**src/rtl/control_pkg.sv**
```systemverilog
// Shared types and encodings for the multi-cycle RV32I control unit.
package control_pkg;

  // Control FSM states.
  typedef enum logic [2:0] {
    FETCH,
    DECODE,
    EXEC,
    MEM,
    WB,
    TRAP
  } state_t;

  // Major opcodes.
  localparam logic [6:0] OPC_LUI    = 7'b0110111;
  localparam logic [6:0] OPC_AUIPC  = 7'b0010111;
  localparam logic [6:0] OPC_JAL    = 7'b1101111;
  localparam logic [6:0] OPC_JALR   = 7'b1100111;
  localparam logic [6:0] OPC_BRANCH = 7'b1100011;
  localparam logic [6:0] OPC_LOAD   = 7'b0000011;
  localparam logic [6:0] OPC_STORE  = 7'b0100011;
  localparam logic [6:0] OPC_OP_IMM = 7'b0010011;
  localparam logic [6:0] OPC_OP     = 7'b0110011;

  // Branch funct3 values.
  localparam logic [2:0] F3_BEQ  = 3'b000;
  localparam logic [2:0] F3_BNE  = 3'b001;
  localparam logic [2:0] F3_BLT  = 3'b100;
  localparam logic [2:0] F3_BGE  = 3'b101;
  localparam logic [2:0] F3_BLTU = 3'b110;
  localparam logic [2:0] F3_BGEU = 3'b111;

  // ALU operations.
  localparam logic [3:0] ALU_ADD   = 4'b0000;
  localparam logic [3:0] ALU_SUB   = 4'b0001;
  localparam logic [3:0] ALU_SLL   = 4'b0010;
  localparam logic [3:0] ALU_SLT   = 4'b0011;
  localparam logic [3:0] ALU_SLTU  = 4'b0100;
  localparam logic [3:0] ALU_XOR   = 4'b0101;
  localparam logic [3:0] ALU_SRL   = 4'b0110;
  localparam logic [3:0] ALU_SRA   = 4'b0111;
  localparam logic [3:0] ALU_OR    = 4'b1000;
  localparam logic [3:0] ALU_AND   = 4'b1001;
  localparam logic [3:0] ALU_PASSB = 4'b1010;

  // Immediate formats.
  localparam logic [2:0] IMM_I = 3'b000;
  localparam logic [2:0] IMM_S = 3'b001;
  localparam logic [2:0] IMM_B = 3'b010;
  localparam logic [2:0] IMM_U = 3'b011;
  localparam logic [2:0] IMM_J = 3'b100;

  // PC source select.
  localparam logic [1:0] PC_PLUS4 = 2'b00;
  localparam logic [1:0] PC_IMM   = 2'b01;
  localparam logic [1:0] PC_ALU   = 2'b10;

  // Writeback source select.
  localparam logic [1:0] RES_ALU = 2'b00;
  localparam logic [1:0] RES_MEM = 2'b01;
  localparam logic [1:0] RES_PC4 = 2'b10;

  // Fields decoded from the instruction register.
  typedef struct packed {
    logic       legal;
    logic       is_load;
    logic       is_store;
    logic       is_branch;
    logic       is_jal;
    logic       is_jalr;
    logic [3:0] alu_op;
    logic       alu_src;
    logic [2:0] imm_sel;
  } dec_t;

  // ALU op for OP / OP-IMM. alt is funct7[5]; it only means SUB for the register form.
  function automatic logic [3:0] arith_alu_op(input logic [2:0] funct3, input logic alt,
                                              input logic is_reg);
    logic [3:0] op;
    case (funct3)
      3'b000:  op = (is_reg && alt) ? ALU_SUB : ALU_ADD;
      3'b001:  op = ALU_SLL;
      3'b010:  op = ALU_SLT;
      3'b011:  op = ALU_SLTU;
      3'b100:  op = ALU_XOR;
      3'b101:  op = alt ? ALU_SRA : ALU_SRL;
      3'b110:  op = ALU_OR;
      default: op = ALU_AND;
    endcase
    return op;
  endfunction

endpackage

```
**src/rtl/instr_decode.sv**
```systemverilog
// Combinational decode of the instruction register into control fields and legality.
module instr_decode
  import control_pkg::*;
(
  input  logic [31:0] ir_i,
  output dec_t        dec_o
);

  logic [6:0] opcode;
  logic [2:0] funct3;
  logic       alt;

  assign opcode = ir_i[6:0];
  assign funct3 = ir_i[14:12];
  assign alt    = ir_i[30];

  // Register indices and immediates are consumed by the datapath, not here.
  logic unused_ir;
  assign unused_ir = ^{ir_i[31], ir_i[29:15], ir_i[11:7]};

  // Opcode/funct3 decode; anything unrecognised stays illegal.
  always_comb begin
    dec_o         = '0;
    dec_o.alu_op  = ALU_ADD;
    dec_o.imm_sel = IMM_I;
    case (opcode)
      OPC_OP: begin
        dec_o.legal   = 1'b1;
        dec_o.alu_op  = arith_alu_op(funct3, alt, 1'b1);
        dec_o.alu_src = 1'b0;
      end
      OPC_OP_IMM: begin
        dec_o.legal   = 1'b1;
        dec_o.alu_op  = arith_alu_op(funct3, alt, 1'b0);
        dec_o.alu_src = 1'b1;
      end
      OPC_LUI: begin
        dec_o.legal   = 1'b1;
        dec_o.alu_op  = ALU_PASSB;
        dec_o.alu_src = 1'b1;
        dec_o.imm_sel = IMM_U;
      end
      OPC_AUIPC: begin
        dec_o.legal   = 1'b1;
        dec_o.alu_src = 1'b1;
        dec_o.imm_sel = IMM_U;
      end
      OPC_JAL: begin
        dec_o.legal   = 1'b1;
        dec_o.is_jal  = 1'b1;
        dec_o.alu_src = 1'b1;
        dec_o.imm_sel = IMM_J;
      end
      OPC_JALR: begin
        dec_o.legal   = (funct3 == 3'b000);
        dec_o.is_jalr = 1'b1;
        dec_o.alu_src = 1'b1;
      end
      OPC_BRANCH: begin
        dec_o.legal     = (funct3 != 3'b010) && (funct3 != 3'b011);
        dec_o.is_branch = 1'b1;
        dec_o.alu_op    = ALU_SUB;
        dec_o.alu_src   = 1'b0;
        dec_o.imm_sel   = IMM_B;
      end
      OPC_LOAD: begin
        dec_o.legal   = (funct3 != 3'b011) && (funct3 != 3'b110) && (funct3 != 3'b111);
        dec_o.is_load = 1'b1;
        dec_o.alu_src = 1'b1;
      end
      OPC_STORE: begin
        dec_o.legal    = (funct3 <= 3'b010);
        dec_o.is_store = 1'b1;
        dec_o.alu_src  = 1'b1;
        dec_o.imm_sel  = IMM_S;
      end
      default: dec_o.legal = 1'b0;
    endcase
  end

endmodule

```
**src/rtl/control_multicycle.sv**
```systemverilog
// Multi-cycle RV32I control unit: FETCH/DECODE/EXEC/MEM/WB sequencer with an internal
// instruction register and an absorbing TRAP state for illegal instructions.
// Define CTRL_TIMEOUT_EN to trap when a FETCH or MEM wait reaches TIMEOUT_CYCLES.
module control_multicycle
  import control_pkg::*;
#(
  parameter int unsigned ADDRESS_WIDTH  = 32,
  parameter int unsigned ALUCTRL_WIDTH  = 4,
  parameter int unsigned TIMEOUT_CYCLES = 15
) (
  input  logic                     clk_i,
  input  logic                     rst_i,
  input  logic [ADDRESS_WIDTH-1:0] instr_i,
  input  logic                     instr_valid_i,
  input  logic                     mem_ready_i,
  input  logic                     eq_i,
  input  logic                     lt_i,
  input  logic                     ltu_i,
  output logic                     instr_req_o,
  output logic                     regWrite_en_o,
  output logic [ALUCTRL_WIDTH-1:0] ALUctrl_o,
  output logic                     ALUsrc_o,
  output logic [2:0]               IMMctrl_o,
  output logic [1:0]               PCsrc_o,
  output logic                     pc_en_o,
  output logic                     mem_req_o,
  output logic                     mem_we_o,
  output logic [2:0]               mem_size_o,
  output logic [1:0]               resultSrc_o,
  output logic                     illegal_o
);

  state_t                   state_q, state_d;
  logic [ADDRESS_WIDTH-1:0] ir_q, ir_d;
  dec_t                     dec;
  logic [2:0]               funct3;
  logic                     br_taken;

  assign funct3 = ir_q[14:12];

  instr_decode u_instr_decode (
    .ir_i  (ir_q),
    .dec_o (dec)
  );

`ifdef CTRL_TIMEOUT_EN
  localparam int unsigned CntW = ($clog2(TIMEOUT_CYCLES + 1) > 4) ?
                                 $clog2(TIMEOUT_CYCLES + 1) : 4;
  logic [CntW-1:0] wait_cnt_q, wait_cnt_d;
  logic            waiting;
`else
  logic unused_timeout;
  assign unused_timeout = ^TIMEOUT_CYCLES;
`endif

  // Branch condition from the ALU flags of the current EXEC cycle.
  always_comb begin
    br_taken = 1'b0;
    case (funct3)
      F3_BEQ:  br_taken = eq_i;
      F3_BNE:  br_taken = ~eq_i;
      F3_BLT:  br_taken = lt_i;
      F3_BGE:  br_taken = ~lt_i;
      F3_BLTU: br_taken = ltu_i;
      F3_BGEU: br_taken = ~ltu_i;
      default: br_taken = 1'b0;
    endcase
  end

  // Next-state and instruction register capture.
  always_comb begin
    state_d = state_q;
    ir_d    = ir_q;
    case (state_q)
      FETCH: begin
        if (instr_valid_i) begin
          ir_d    = instr_i;
          state_d = DECODE;
        end
      end
      DECODE: state_d = dec.legal ? EXEC : TRAP;
      EXEC: begin
        if (dec.is_load || dec.is_store) state_d = MEM;
        else if (dec.is_branch)          state_d = FETCH;
        else                             state_d = WB;
      end
      MEM: begin
        if (mem_ready_i) state_d = dec.is_store ? FETCH : WB;
      end
      WB:      state_d = FETCH;
      TRAP:    state_d = TRAP;
      default: state_d = FETCH;
    endcase
`ifdef CTRL_TIMEOUT_EN
    // Counter only runs while stalled; any state change leaves it cleared.
    waiting    = ((state_q == FETCH) && !instr_valid_i) || ((state_q == MEM) && !mem_ready_i);
    wait_cnt_d = '0;
    if (waiting) begin
      if (wait_cnt_q == CntW'(TIMEOUT_CYCLES - 1)) state_d = TRAP;
      else                                          wait_cnt_d = wait_cnt_q + 1'b1;
    end
`endif
  end

  // State, IR and wait counter registers with synchronous reset.
  always_ff @(posedge clk_i) begin
    if (rst_i) begin
      state_q <= FETCH;
      ir_q    <= '0;
`ifdef CTRL_TIMEOUT_EN
      wait_cnt_q <= '0;
`endif
    end else begin
      state_q <= state_d;
      ir_q    <= ir_d;
`ifdef CTRL_TIMEOUT_EN
      wait_cnt_q <= wait_cnt_d;
`endif
    end
  end

  // Output decode from state and IR; everything is forced low while reset is held.
  always_comb begin
    instr_req_o   = 1'b0;
    regWrite_en_o = 1'b0;
    ALUctrl_o     = '0;
    ALUsrc_o      = 1'b0;
    IMMctrl_o     = 3'b000;
    PCsrc_o       = PC_PLUS4;
    pc_en_o       = 1'b0;
    mem_req_o     = 1'b0;
    mem_we_o      = 1'b0;
    mem_size_o    = 3'b000;
    resultSrc_o   = RES_ALU;
    illegal_o     = 1'b0;
    if (!rst_i) begin
      case (state_q)
        FETCH:  instr_req_o = 1'b1;
        DECODE: IMMctrl_o = dec.imm_sel;
        EXEC: begin
          IMMctrl_o = dec.imm_sel;
          ALUctrl_o = ALUCTRL_WIDTH'(dec.alu_op);
          ALUsrc_o  = dec.alu_src;
          if (dec.is_branch) begin
            pc_en_o = 1'b1;
            PCsrc_o = br_taken ? PC_IMM : PC_PLUS4;
          end
        end
        MEM: begin
          IMMctrl_o  = dec.imm_sel;
          mem_req_o  = 1'b1;
          mem_we_o   = dec.is_store;
          mem_size_o = funct3;
          // A store retires in the ack cycle, so the PC strobe waits for the ack.
          pc_en_o    = dec.is_store && mem_ready_i;
        end
        WB: begin
          IMMctrl_o     = dec.imm_sel;
          regWrite_en_o = 1'b1;
          pc_en_o       = 1'b1;
          if (dec.is_jal)       PCsrc_o = PC_IMM;
          else if (dec.is_jalr) PCsrc_o = PC_ALU;
          if (dec.is_load)                    resultSrc_o = RES_MEM;
          else if (dec.is_jal || dec.is_jalr) resultSrc_o = RES_PC4;
        end
        TRAP:    illegal_o = 1'b1;
        default: instr_req_o = 1'b0;
      endcase
    end
  end

endmodule

```
**config.mk**
```make
export PLATFORM = ihp-sg13g2
export DESIGN_NAME = control_multicycle
export DESIGN_NICKNAME = d
export VERILOG_FILES = /design/src/rtl/control_pkg.sv /design/src/rtl/instr_decode.sv /design/src/rtl/control_multicycle.sv
export SDC_FILE = /design/constraint.sdc
export NUM_CORES = 1
export LEC_CHECK = 0
export BUFFER_PORTS_ARGS = -buffer_cell sg13g2_buf_4
export CAP_MARGIN = 20
export CORE_MARGIN = 35
export CORE_UTILIZATION = 40
export CTS_BUF_LIST = sg13g2_buf_2
export CTS_CLUSTER_DIAMETER = 100
export DETAILED_ROUTE_END_ITERATION = 8
export GPL_TIMING_DRIVEN = 0
export PLACE_DENSITY_LB_ADDON = 0.3
export RECOVER_POWER = 25
export SKIP_LAST_GASP = 1
export SLEW_MARGIN = 20
export SYNTH_ARGS = -nofsm -noshare
export SYNTH_HDL_FRONTEND = slang
export SYNTH_HIERARCHICAL = 1
export SYNTH_SLANG_ARGS = --single-unit
```
**constraint.sdc**
```tcl
create_clock -name clk_i -period 2.1 [get_ports clk_i]
set_input_delay 0.21 -clock clk_i [delete_from_list [all_inputs] [get_ports clk_i]]
set_output_delay 0.21 -clock clk_i [all_outputs]
set_load 0.005 [all_outputs]
```
**ihp-sg13g2_excerpts/config.mk**
```make
# From ihp-sg13g2/config.mk (excerpt)
# A value set with ?= is a default, which the design's own settings replace.
export DONT_USE_CELLS += \
sg13g2_lgcp_1 \
sg13g2_sighold \
sg13g2_slgcp_1 \
sg13g2_dfrbp_2
export CORE_MARGIN ?= 17.5
export PLACE_DENSITY ?= 0.65
export MIN_ROUTING_LAYER    ?= Metal2
export MAX_ROUTING_LAYER    ?= Metal5
```
**ihp-sg13g2_excerpts/tech.lef**
```lef
# From ihp-sg13g2/lef/sg13g2_tech.lef (excerpt)
LAYER Metal2
  TYPE ROUTING ;
  DIRECTION VERTICAL ;
  PITCH 0.48 ;
  WIDTH 0.20 ;
END Metal2
LAYER Metal3
  TYPE ROUTING ;
  DIRECTION HORIZONTAL ;
  PITCH 0.42 ;
  WIDTH 0.20 ;
END Metal3
LAYER Metal4
  TYPE ROUTING ;
  DIRECTION VERTICAL ;
  PITCH 0.48 ;
  WIDTH 0.20 ;
END Metal4
LAYER Metal5
  TYPE ROUTING ;
  DIRECTION HORIZONTAL ;
  PITCH 0.42 ;
  WIDTH 0.20 ;
END Metal5
# From ihp-sg13g2/lef/sg13g2_stdcell.lef (excerpt)
SITE CoreSite
  CLASS CORE ;
  SIZE 0.48 BY 3.78 ;
END CoreSite
```
**ihp-sg13g2_excerpts/setRC.tcl**
```tcl
# From ihp-sg13g2/setRC.tcl (excerpt)
# Resistance in kohm and capacitance in pF, per um of wire. Final timing uses extracted values instead.
set_layer_rc -layer Metal2 -resistance 2.53519E-03 -capacitance 1.69121E-04
set_layer_rc -layer Metal3 -resistance 1.54329E-03 -capacitance 1.82832E-04
set_layer_rc -layer Metal4 -resistance 6.31424E-04 -capacitance 1.66454E-04
set_layer_rc -layer Metal5 -resistance 6.84051E-04 -capacitance 8.57431E-05
set_wire_rc -signal -resistance 2.07259E-03 -capacitance 1.73072E-04
set_wire_rc -clock -resistance 2.48603E-03 -capacitance 1.44812E-04
```
**ihp-sg13g2_excerpts/cells.lib**
```liberty
/* Excerpt of the cell library that the flow read, with its values unchanged. Cells: for some kinds
   of gate, the type with the most total area after synthesis (run 1). It also covers part of the
   worst setup path after layout (run 1). Delay tables are given for some arcs of that path. Other
   cells, attributes and tables are omitted. */
/* ihp-sg13g2/lib/sg13g2_stdcell_typ_1p20V_25C.lib */
library (sg13g2_stdcell_typ_1p20V_25C) {
  delay_model : table_lookup;
  capacitive_load_unit (1,pf);
  leakage_power_unit : "1pW";
  time_unit : "1ns";
  voltage_unit : "1V";
  nom_temperature : 25;
  nom_voltage : 1.2;
  operating_conditions (sg13g2_stdcell_typ_1p20V_25C) {
    process : 1;
    temperature : 25;
    voltage : 1.2;
  }
  lu_table_template (TIMING_DELAY_7x7ds1) {
    variable_1 : input_net_transition;
    variable_2 : total_output_net_capacitance;
  }
  cell (sg13g2_a21oi_2) {
    area : 14.5152;
    cell_leakage_power : 228.946;
    pin (Y) {
      direction : "output";
      function : "!((A1*A2)+B1)";
    }
    pin (A1) {
      direction : "input";
      capacitance : 0.00581304;
    }
    pin (A2) {
      direction : "input";
      capacitance : 0.00608028;
    }
    pin (B1) {
      direction : "input";
      capacitance : 0.00564011;
    }
  }
  cell (sg13g2_and2_1) {
    area : 9.072;
    cell_leakage_power : 137.61;
    pin (X) {
      direction : "output";
      function : "(A*B)";
    }
    pin (A) {
      direction : "input";
      capacitance : 0.00254256;
    }
    pin (B) {
      direction : "input";
      capacitance : 0.00253612;
    }
  }
  cell (sg13g2_buf_16) {
    area : 45.36;
    cell_leakage_power : 1385.39;
    pin (X) {
      direction : "output";
      function : "A";
    }
    pin (A) {
      direction : "input";
      capacitance : 0.0170499;
    }
  }
  cell (sg13g2_dfrbpq_1) {
    area : 48.9888;
    cell_leakage_power : 510.516;
    pin (Q) {
      direction : "output";
      function : "IQ";
    }
    pin (CLK) {
      direction : "input";
      capacitance : 0.00276968;
    }
    pin (D) {
      direction : "input";
      capacitance : 0.00141962;
    }
    pin (RESET_B) {
      direction : "input";
      capacitance : 0.00508666;
    }
    ff (IQ,IQN) {
      clear : "RESET_B'";
      clocked_on : "CLK";
      next_state : "D";
    }
  }
  cell (sg13g2_nand2_2) {
    area : 10.8864;
    cell_leakage_power : 160.595;
    pin (Y) {
      direction : "output";
      function : "!(A*B)";
    }
    pin (A) {
      direction : "input";
      capacitance : 0.00559162;
    }
    pin (B) {
      direction : "input";
      capacitance : 0.00571313;
    }
  }
  cell (sg13g2_nand3_1) {
    area : 9.072;
    pin (Y) {
      direction : "output";
      function : "!(A*B*C)";
      timing () {
        related_pin : "B";
        timing_sense : negative_unate;
        timing_type : combinational;
        cell_fall (TIMING_DELAY_7x7ds1) {
          index_1 ("0.0186, 0.0966, 0.174, 0.3294, 0.6408, 1.263, 2.5074");
          index_2 ("0.001, 0.0234, 0.039, 0.0648, 0.108, 0.18, 0.3");
          values ( \
            "0.0533148, 0.188643, 0.281644, 0.435409, 0.692412, 1.12095, 1.83511", \
            "0.0793009, 0.223065, 0.316535, 0.470481, 0.727995, 1.15692, 1.87092", \
            "0.0964369, 0.254611, 0.349713, 0.504202, 0.761771, 1.19054, 1.9057", \
            "0.119542, 0.308527, 0.411013, 0.569884, 0.82877, 1.25777, 1.97299", \
            "0.151558, 0.395689, 0.514605, 0.689952, 0.960926, 1.39386, 2.10871", \
            "0.19783, 0.52577, 0.675432, 0.886294, 1.19177, 1.65365, 2.38264", \
            "0.268195, 0.709684, 0.911292, 1.18024, 1.55747, 2.09096, 2.88425" \
          );
        }
      }
    }
    pin (A) {
      direction : "input";
      capacitance : 0.00287977;
    }
    pin (B) {
      direction : "input";
      capacitance : 0.00300949;
    }
    pin (C) {
      direction : "input";
      capacitance : 0.00297917;
    }
  }
  cell (sg13g2_or2_1) {
    area : 9.072;
    pin (X) {
      direction : "output";
      function : "(A+B)";
      timing () {
        related_pin : "A";
        timing_sense : positive_unate;
        timing_type : combinational;
        cell_fall (TIMING_DELAY_7x7ds1) {
          index_1 ("0.0186, 0.0966, 0.174, 0.3294, 0.6408, 1.263, 2.5074");
          index_2 ("0.001, 0.0234, 0.039, 0.0648, 0.108, 0.18, 0.3");
          values ( \
            "0.0927283, 0.157376, 0.193404, 0.251186, 0.347438, 0.507274, 0.773598", \
            "0.122088, 0.187558, 0.223618, 0.281505, 0.377676, 0.537585, 0.803749", \
            "0.142595, 0.209748, 0.246085, 0.304107, 0.400403, 0.56034, 0.826462", \
            "0.172335, 0.242905, 0.279786, 0.338107, 0.434607, 0.594686, 0.861024", \
            "0.213307, 0.291009, 0.328787, 0.387454, 0.484162, 0.64445, 0.910705", \
            "0.26711, 0.357022, 0.396859, 0.456482, 0.553222, 0.713341, 0.979829", \
            "0.336375, 0.446058, 0.490839, 0.553883, 0.653295, 0.813734, 1.08136" \
          );
        }
      }
    }
    pin (A) {
      direction : "input";
      capacitance : 0.00246875;
    }
    pin (B) {
      direction : "input";
      capacitance : 0.00229712;
    }
  }
}
```
; ---- Cells and area after synthesis (run 1), for the excerpt's cell types
[synth_cells_by_type]
columns = cell_type, n, area_um2
row1 = dfrbpq_1, 35, 1714.6
row2 = a21oi_2, 30, 435.5
row3 = nand2_2, 31, 337.5
row4 = and2_1, 18, 163.3
row5 = buf_16, 3, 136.1
row6 = nand3_1, 4, 36.3
row7 = or2_1, 3, 27.2
row8 = other types (27), 139, 1322.5
row9 = total, 263, 4173.0

; ---- Worst setup path after layout (run 1), arc by arc
; Extracted parasitics: loads include the wires, and delays are computed at the effective capacitance, not at the whole load.
[layout_path_start]
path_kind = flip-flop to output port
launch_clock_arrival_ns = 0.1680
[layout_arcs]
columns = cell_type, pins, edge_in_out, input_wire_delay_ns, input_slew_ns, load_cap_pF, arc_delay_ns, t_out_ns
row1 = dfrbpq_1, CLK -> Q, rise -> fall, 0.0000, 0.0714, 0.0111, 0.2045, 0.3725
row2 = buf_1, A -> X, fall -> fall, 0.0001, 0.0427, 0.0336, 0.1411, 0.5137
row3 = or2_1, A -> X, fall -> fall, 0.0003, 0.1095, 0.0122, 0.1582, 0.6722
row4 = nor4_2, D -> Y, fall -> rise, 0.0001, 0.0543, 0.0128, 0.1453, 0.8177
row5 = and2_1, B -> X, rise -> rise, 0.0001, 0.1657, 0.0229, 0.1895, 1.0073
row6 = nand3_1, B -> Y, rise -> fall, 0.0004, 0.1030, 0.0039, 0.0997, 1.1074
row7 = o21ai_1, B1 -> Y, fall -> rise, 0.0000, 0.0790, 0.0039, 0.0566, 1.1640
row8 = a22oi_1, B2 -> Y, rise -> fall, 0.0000, 0.0818, 0.0055, 0.0767, 1.2407
row9 = nor2_1, B -> Y, fall -> rise, 0.0001, 0.0789, 0.0071, 0.0916, 1.3324
row10 = buf_4, A -> X, rise -> rise, 0.0001, 0.0830, 0.0087, 0.1117, 1.4442
[layout_path_end]
t_arrival_ns = 1.4444
t_required_ns = 1.8900
setup_slack_ns = 0.4456

==> flow_summary.json, run 1 <==
{
  "cts.sinks": 14,
  "rr_startpoint": "ir_q[2]",
  "cts_made_buffers": 3,
  "timing.rr.end": "state_q[1]",
  "setup_violations": 0,
  "fp-row-count": 19,
  "p_total_uw": 696,
  "port_buffers": 38,
  "max-cap-violations": 0,
  "grt_start_max_net_pins": 9,
  "postRouteAntennaNets": 0,
  "cts_resized": 0,
  "rrSetupSlack_ps": 620,
  "dp_hpwl_um": 4910,
  "synth_area_sq_mm": 0.00241,
  "hold_violations": 0,
  "worst_pin_slew_ps": 269,
  "drc": 0,
  "tritoncts": "done",
  "drt-total-wl_um": 5620,
  "path_clk_slew_ps": 70,
  "num_vias": 1322,
  "area_growth_pct": 25.5,
  "die_y_um": 148,
  "grt_pass1_wl_um": 8860,
  "fin_worst_skew_ps": 2.12,
  "yosys_warnings": 4,
  "layout-drive-gt1-share_pct": 31.2,
  "ir_worst_vdd_mv": 1.47,
  "start_util_pct": 43.4,
  "fin_area_sq_mm": 0.00302,
  "critPathRequiredTime_ps": 1890,
  "clock_latency_ps": 170,
  "power_density_mw_per_mm2": 230,
  "clock_path_buffers": 2,
  "holdPathStages": 3,
  "grt_pass1_vias": 1376,
  "setup_tns_ps": 0,
  "wire_per_inst_um": 23.7,
  "tap_cells": 0,
  "grt_setup_unrepaired": "false",
  "status": "finished, final reports clean",
  "h-tree-depth": 1,
  "ios": 60,
  "synthCells": 176,
  "start_kind": "flop",
  "slew_headroom_pct": 89.3,
  "placed_cell_area_sq_mm": 0.00311,
  "timing.final.crit_share_pct": 78.8,
  "end_kind": "output port",
  "antenna_found_initial": 0,
  "root_buffer": "buf_2",
  "cellLeakagePower_nw": 173,
  "rr_worst_depth": 9,
  "critPathMaxFanout": 8,
  "max_freq_ghz": 0.604,
  "grt_use_total_pct": 3.50,
  "cts_setup_buffers": 0,
  "worstHoldEndpoint": "ir_q[14]",
  "crit_type": "reg -> out",
  "synth_area_per_cell_sq_um": 13.7,
  "cts_hold_buf": 0,
  "drt_iter0_markers": 53,
  "gp_congestion": 0.532,
  "finalCriticalPeriod_ps": 1650,
  "hold_class": "in -> reg",
  "routed_via_density": 5.58,
  "drv_slew": 0,
  "die_area_sq_mm": 0.0218,
  "drv_fanout": 0,
  "hp-start": "instr_i[14]",
  "die_w_um": 148,
  "layout.nets": 278,
  "gr-total-overflow": 0,
  "diodes": 0,
  "firstDrtPassIters": 4,
  "core-area_sq_mm": 0.00555,
  "arrival_ps": 1440
}
-- layer usage --
metal   wire (um)  GRT usage (%)  vias up  part of all wire, %
Metal1          -              -      706                    -
Metal2       2560           7.94      582                   45
Metal3       2870           6.22       34                   51
Metal4        193              0        0                  3.4
Metal5          0              0        -                    0
-- final cells by class --
cell class	instances	area, sq um
clock buffer	3	27.2
inverter	10	59.9
multi-input combinational	139	1410
sequential	14	686
buffer	12	140
tie	14	102
fill	346	2530
timing repair buffer	45	602
-- state kept, by name (all words and copies together) (netlist names) --
signal,flops
ir_q,11
state_q,3
-- critical path, cell delays in order (launching register included) --
cell,delay [ps]
dfrbpq_1,200
buf_1,140
or2_1,160
nor4_2,150
and2_1,190
nand3_1,100
o21ai_1,60
a22oi_1,80
nor2_1,90
buf_4,110
-- how the worst max path moves through the flow --
| stage | endpoint | cells after the start | slack (ps) | from |
|---|---|---|---|---|
| 5_1_grt | pc_en_o | 9 | 280 | ir_q[2] |
| 3_5_place_dp | pc_en_o | 9 | 660 | ir_q[2] |
| 3_3_place_gp | pc_en_o | 8 | 760 | ir_q[2] |
| 6_report | pc_en_o | 9 | 450 | ir_q[2] |
| 4_1_cts | pc_en_o | 9 | 440 | ir_q[2] |
| 2_1_floorplan | state_q[1] | 8 | 1000 | ir_q[2] |
-- per-stage QoR --
stage,hold slack (ps),worst slack (ps),utilization [%],std cells
finish,189,446,54.5,237
detailed placement,318,663,56.0,234
global route,169,279,54.5,237
CTS,179,443,56.5,237
floorplan,297,997,-,189
global placement,310,758,55.1,227
-- layout by cell type, fill, tap and decap left out, types with 8 or more instances in the layout --
| cell | n |
|---|---|
| buf_4 | 40 |
| nand2_1 | 24 |
| and2_1 | 18 |
| nor2_1 | 15 |
| dfrbpq_1 | 14 |
| tiehi | 14 |
| buf_1 | 12 |
| a21oi_2 | 11 |
| o21ai_1 | 10 |
| inv_1 | 9 |
| nand2_2 | 8 |
-- report_power, final --
part           internal, mW  switching (mW)
clock network        0.0288          0.0494
logic                0.0970           0.107
registers             0.393          0.0204
Note: power is estimated with default switching activity, not from simulation.
==> run 2: changes to the inputs <==
--- a/config.mk
+++ b/config.mk
@@ -5,6 +5,7 @@
 export SDC_FILE = /design/constraint.sdc
 export NUM_CORES = 1
 export LEC_CHECK = 0
+export ABC_AREA = 1
 export BUFFER_PORTS_ARGS = -buffer_cell sg13g2_buf_4
 export CAP_MARGIN = 20
 export CORE_MARGIN = 35
==> constraint.sdc (replaced) <==
create_clock -name clk_i -period 1.7 [get_ports clk_i]
set_input_delay 0.17 -clock clk_i [delete_from_list [all_inputs] [get_ports clk_i]]
set_output_delay 0.17 -clock clk_i [all_outputs]
set_load 0.005 [all_outputs]
==> run 2 against run 1 <==
  * Combinational power decreased by 15%
  * Critical path type unchanged
  * Synthesized cell count increased by 13%
  * Clock-buffer cell count unchanged
  * Sequential power increased by 22%
  * Sequential cell count unchanged
  * First-iteration DRC count decreased by 13%
==> flow_summary.json, run 2 <==
{
  "wl_metal3_um": 2510,
  "area_growth_pct": 28.9,
  "seq_power_share_pct": 64.7,
  "p_clk_share_pct": 13.1,
  "grt_setup_unrepaired": "false",
  "hold_violations": 0,
  "start_kind": "flop",
  "fin_area_sq_mm": 0.00286,
  "layout-drive-gt1-share_pct": 21.2,
  "cellLeakagePower_nw": 147,
  "die_w_um": 144,
  "internal_power_uw": 596,
  "worst_pin_slew_ps": 264,
  "setup_violations": 0,
  "diodes": 0,
  "p_sw_uw": 186,
  "cts_resized": 0,
  "drt-total-wl_um": 5170,
  "root_buffer": "buf_2",
  "tritoncts": "done",
  "power_density_mw_per_mm2": 274,
  "status": "finished, final reports clean",
  "clock_path_buffers": 2,
  "crit_type": "reg -> out",
  "num_vias": 1277,
  "cts_hold_buf": 0,
  "num-fill-cells": 332,
  "cts.sinks": 14,
  "path_clk_slew_ps": 90,
  "max_freq_ghz": 0.705,
  "max-cap-violations": 0,
  "fin_worst_skew_ps": 10.5,
  "grt_pass1_wl_um": 8090,
  "fp-row-count": 18,
  "timing.final.crit_share_pct": 83.4,
  "routed_via_density": 5.01,
  "pre_cts_slack_ps": 496,
  "placed_cell_area_sq_mm": 0.00288,
  "port_buffers": 37,
  "mostFrequentLayoutCells": "40 x buf_4, 34 x inv_1, 29 x nand2_1",
  "start_util_pct": 43.8,
  "grt_pass1_vias": 1319,
  "grt_use_total_pct": 3.36,
  "antenna_found_initial": 0,
  "ir_worst_vdd_mv": 3.68,
  "tap_cells": 0,
  "gr-total-overflow": 0,
  "drv_slew": 0,
  "drc": 0,
  "wire_per_inst_um": 20.3,
  "ios": 60,
  "hold_class": "in -> reg",
  "switching_share_pct": 23.8,
  "firstDrtPassIters": 4,
  "h-tree-depth": 1,
  "gp_congestion": 0.526,
  "largest_register_ff_count": 11,
  "grt_start_max_net_pins": 9,
  "critPathMaxFanout": 6,
  "die_y_um": 144,
  "cts_made_buffers": 3,
  "postRouteAntennaNets": 0,
  "timing.hold.ws_ps": 181,
  "top_regs": "ir_q (11), state_q (3)",
  "combPwrFrac_pct": 22.2,
  "drv_fanout": 0,
  "slew_headroom_pct": 89.5,
  "drt_iter0_markers": 46,
  "synth_area_per_cell_sq_um": 11.2,
  "largest_register": "ir_q",
  "yosys_warnings": 4,
  "core-area_sq_mm": 0.00506,
  "setup_slack_ps": 281,
  "critPathRequiredTime_ps": 1530,
  "dp_hpwl_um": 4520,
  "arrival_ps": 1250,
  "end_kind": "output port",
  "layout_commonest_cell": "buf_4",
  "dr_wl_metal4_um": 88,
  "die_area_sq_mm": 0.0209,
  "cts_setup_buffers": 0,
  "wl_metal2_um": 2570,
  "synthCells": 198,
  "finalCriticalPeriod_ps": 1420,
  "synth_area_sq_mm": 0.00222,
  "setup_tns_ps": 0,
  "layout.nets": 296,
  "clock_latency_ps": 180,
  "p_total_uw": 782
}
==> run 2: cell count changes in the layout (fill, tap and decap cells not counted), moves of 4 or more <==
cell,change
nand2_2,-6
inv_1,+25
nor3_1,+4
a21o_1,-4
nand2_1,+5
nor2_1,+5
nor2b_1,+6
a21oi_1,+15
inv_2,+5
o21ai_1,+7
a21oi_2,-11
and2_1,-16
nand3_1,+9
==> run 2: final timing paths <==
path,startpoint,end,slack [ps],depth (start not counted)
max,ir_q[5],resultSrc_o[1],280,10
min reg2reg,ir_q[30],ir_q[30],300,2
max reg2reg,ir_q[13],state_q[2],490,11
min,instr_i[14],ir_q[14],180,3
==> run 2: cell type report <==
class	count	area, sq um	share of cell area (%)
tie cells	14	102	3.56
clock buffers	3	27.2	0.952
flip-flops and latches	14	686	24.0
multi-input cells	135	1170	40.9
inverters	39	221	7.75
repair buffers	41	566	19.8
plain buffers	9	87.1	3.05
==> run 2: critical path, stage by stage (launching register included) <==
cell	delay (ps)
dfrbpq_1	270
nand2_1	70
nor2_1	90
inv_1	60
nor2_1	80
inv_1	70
nor2_1	80
buf_1	110
o21ai_1	70
nor2_1	70
buf_4	100
==> run 2: power groups by stage <==
stage	registers (mW)	clock network, mW	logic [mW]
after CTS	0.507	0.107	0.188
after global routing	0.509	0.120	0.196
after global placement	0.526	0	0.172
final	0.506	0.102	0.174
after floorplan	0.518	0	0.124
after detailed placement	0.517	0	0.188
==> run 2: per-layer routing <==
metal   part of all wire, %  up-vias  GRT usage [%]
Metal4                  1.7        0              0
Metal3                   49       15           5.86
Metal1                    -      727              -
Metal5                    0        -              0
Metal2                   50      535           7.77
==> run 2: through the flow <==
step                      std cells  util, %
after global routing            255     56.5
final                           255     56.5
after global placement          248     56.3
after floorplan                 211        -
after CTS                       255     57.4
after detailed placement        252     56.8
==> run 3: changes to the inputs <==
==> constraint.sdc (replaced) <==
create_clock -name clk_i -period 1.45 [get_ports clk_i]
set_input_delay 0.145 -clock clk_i [delete_from_list [all_inputs] [get_ports clk_i]]
set_output_delay 0.145 -clock clk_i [all_outputs]
set_load 0.005 [all_outputs]
==> run 3 against run 2 <==
  * Global-route usage unchanged
  * Critical path type unchanged
  * Non-clock buffer count increased by 4
  * Via count increased by 4.2%
  * Clock skew barely moved
  * First-iteration DRC count is 15% higher
  * Clock-buffer cell count unchanged
  * Total power up 18%
  * Sequential cell count is the same
  * Highest routed layer unchanged
==> flow_summary.json, run 3 (same netlist as run 2, synthesis figures left out) <==
{
  "diodes": 0,
  "postRouteAntennaNets": 0,
  "ios": 60,
  "path_clk_slew_ps": 90,
  "die_area_sq_mm": 0.0209,
  "slowest_stage": "dfrbpq_1",
  "mostFrequentLayoutCells": "40 x buf_4, 34 x inv_1, 29 x nand2_1",
  "timing.final.crit_share_pct": 92.5,
  "crit_family": "simple AND/OR/NAND/NOR gates",
  "internal_power_uw": 705,
  "layout_commonest_cell": "buf_4",
  "setup_tns_ps": 0,
  "grt_pass1_vias": 1319,
  "port_buffers": 37,
  "arrival_ps": 1200,
  "critPathMaxFanout": 6,
  "setup_violations": 0,
  "area_growth_pct": 30.9,
  "placed_cell_area_sq_mm": 0.00288,
  "routed_via_density": 5.14,
  "die_w_um": 144,
  "fp-row-count": 18,
  "grt_start_max_net_pins": 9,
  "worst_pin_slew_ps": 261,
  "core-area_sq_mm": 0.00506,
  "clock_path_buffers": 2,
  "fin_worst_skew_ps": 10.2,
  "start_util_pct": 43.8,
  "status": "finished, final reports clean",
  "wire_per_inst_um": 20.4,
  "layout-drive-gt1-share_pct": 23.2,
  "num_vias": 1330,
  "power_density_mw_per_mm2": 319,
  "gp_congestion": 0.526,
  "largest_register_ff_count": 11,
  "tritoncts": "done",
  "p_sw_uw": 221,
  "layout.nets": 300,
  "top_regs": "ir_q (11), state_q (3)",
  "drv_fanout": 0,
  "start_kind": "flop",
  "switching_share_pct": 23.9,
  "cp_cell_sequence": "inv_2 -> nand2_1 -> nor2_2 -> nand2_2 -> nor2_2 -> nand2b_1 -> inv_1 -> nor3_1 -> buf_4",
  "p_clk_share_pct": 12.9,
  "crit_type": "reg -> out",
  "drt-total-wl_um": 5290,
  "seq_power_share_pct": 64.1,
  "cp_slowest_stage_delay_ps": 250,
  "max-cap-violations": 0,
  "hold_class": "in -> reg",
  "largest_register": "ir_q",
  "drc": 0,
  "finalCriticalPeriod_ps": 1340,
  "fin_area_sq_mm": 0.00290,
  "grt_use_total_pct": 3.36,
  "grt_pass1_wl_um": 8090,
  "cpMostUsedCell": "nor2_2",
  "max_freq_ghz": 0.746,
  "drv_slew": 0,
  "critPathRequiredTime_ps": 1310,
  "tap_cells": 0,
  "gr-total-overflow": 0,
  "root_buffer": "buf_2",
  "cts.sinks": 14,
  "cellLeakagePower_nw": 144,
  "critPathBufInv": 3,
  "grt_setup_unrepaired": "true",
  "clock_latency_ps": 180,
  "timing.hold.ws_ps": 157,
  "antenna_found_initial": 0,
  "drt_iter0_markers": 53,
  "firstDrtPassIters": 4,
  "cts_made_buffers": 3,
  "h-tree-depth": 1,
  "die_y_um": 144,
  "slew_headroom_pct": 89.6,
  "combPwrFrac_pct": 23.0,
  "dp_hpwl_um": 4520,
  "end_kind": "output port",
  "hold_violations": 0,
  "ir_worst_vdd_mv": 4.29
}
[run 3: what timing repair did]
item	in CTS	in global routing
hold buffers	0	0
endpoints found under the setup margin	0	6
gates resized for setup	0	6
setup buffers	0	4
[run 3: final timing paths]
check                   start            to  slack (ps)  cells after the start
hold reg to reg      ir_q[30]      ir_q[30]         300                      2
setup reg to reg     ir_q[13]    state_q[2]         250                     11
setup / recovery      ir_q[2]  IMMctrl_o[0]         110                      9
hold / removal    instr_i[14]      ir_q[14]         160                      3
[run 3: metal layers]
metal   up-vias  track usage (%)  routed length, um
Metal5        -                0                  0
Metal4        0                0                112
Metal2      569             7.77               2640
Metal3       25             5.86               2540
Metal1      736                -                  -
[run 3: stage by stage]
stage	worst slack (ps)	util (%)	power, mW	cells
final	109	57.3	0.926	259
after global routing	-22.7	57.3	0.975	259
after CTS	34.3	57.4	0.940	255
after detailed placement	271	56.8	0.827	252
after global placement	287	56.3	0.819	248
after floorplan	454	-	0.753	211
[run 3: power by group through the flow]
stage          logic, mW  clock network (mW)  registers [mW]
3_5_place_dp       0.220                   0           0.606
5_1_grt            0.240               0.140           0.595
6_report           0.213               0.119           0.593
3_3_place_gp       0.202                   0           0.617
2_1_floorplan      0.146                   0           0.607
4_1_cts            0.221               0.125           0.594
[run 3: cell type report]
class	count	area (sq um)
sequential	14	689
tie	14	102
timing repair buffer	45	597
multi-input combinational	135	1180
inverter	39	221
fill	333	2160
buffer	9	88.9
clock buffer	3	27.2
[run 3: worst min-delay path, delay by kind of cell]
family | cells | cell delay [ps]
AOI/OAI and AO/OA | 2 | 110
buffers and inverters | 1 | 60
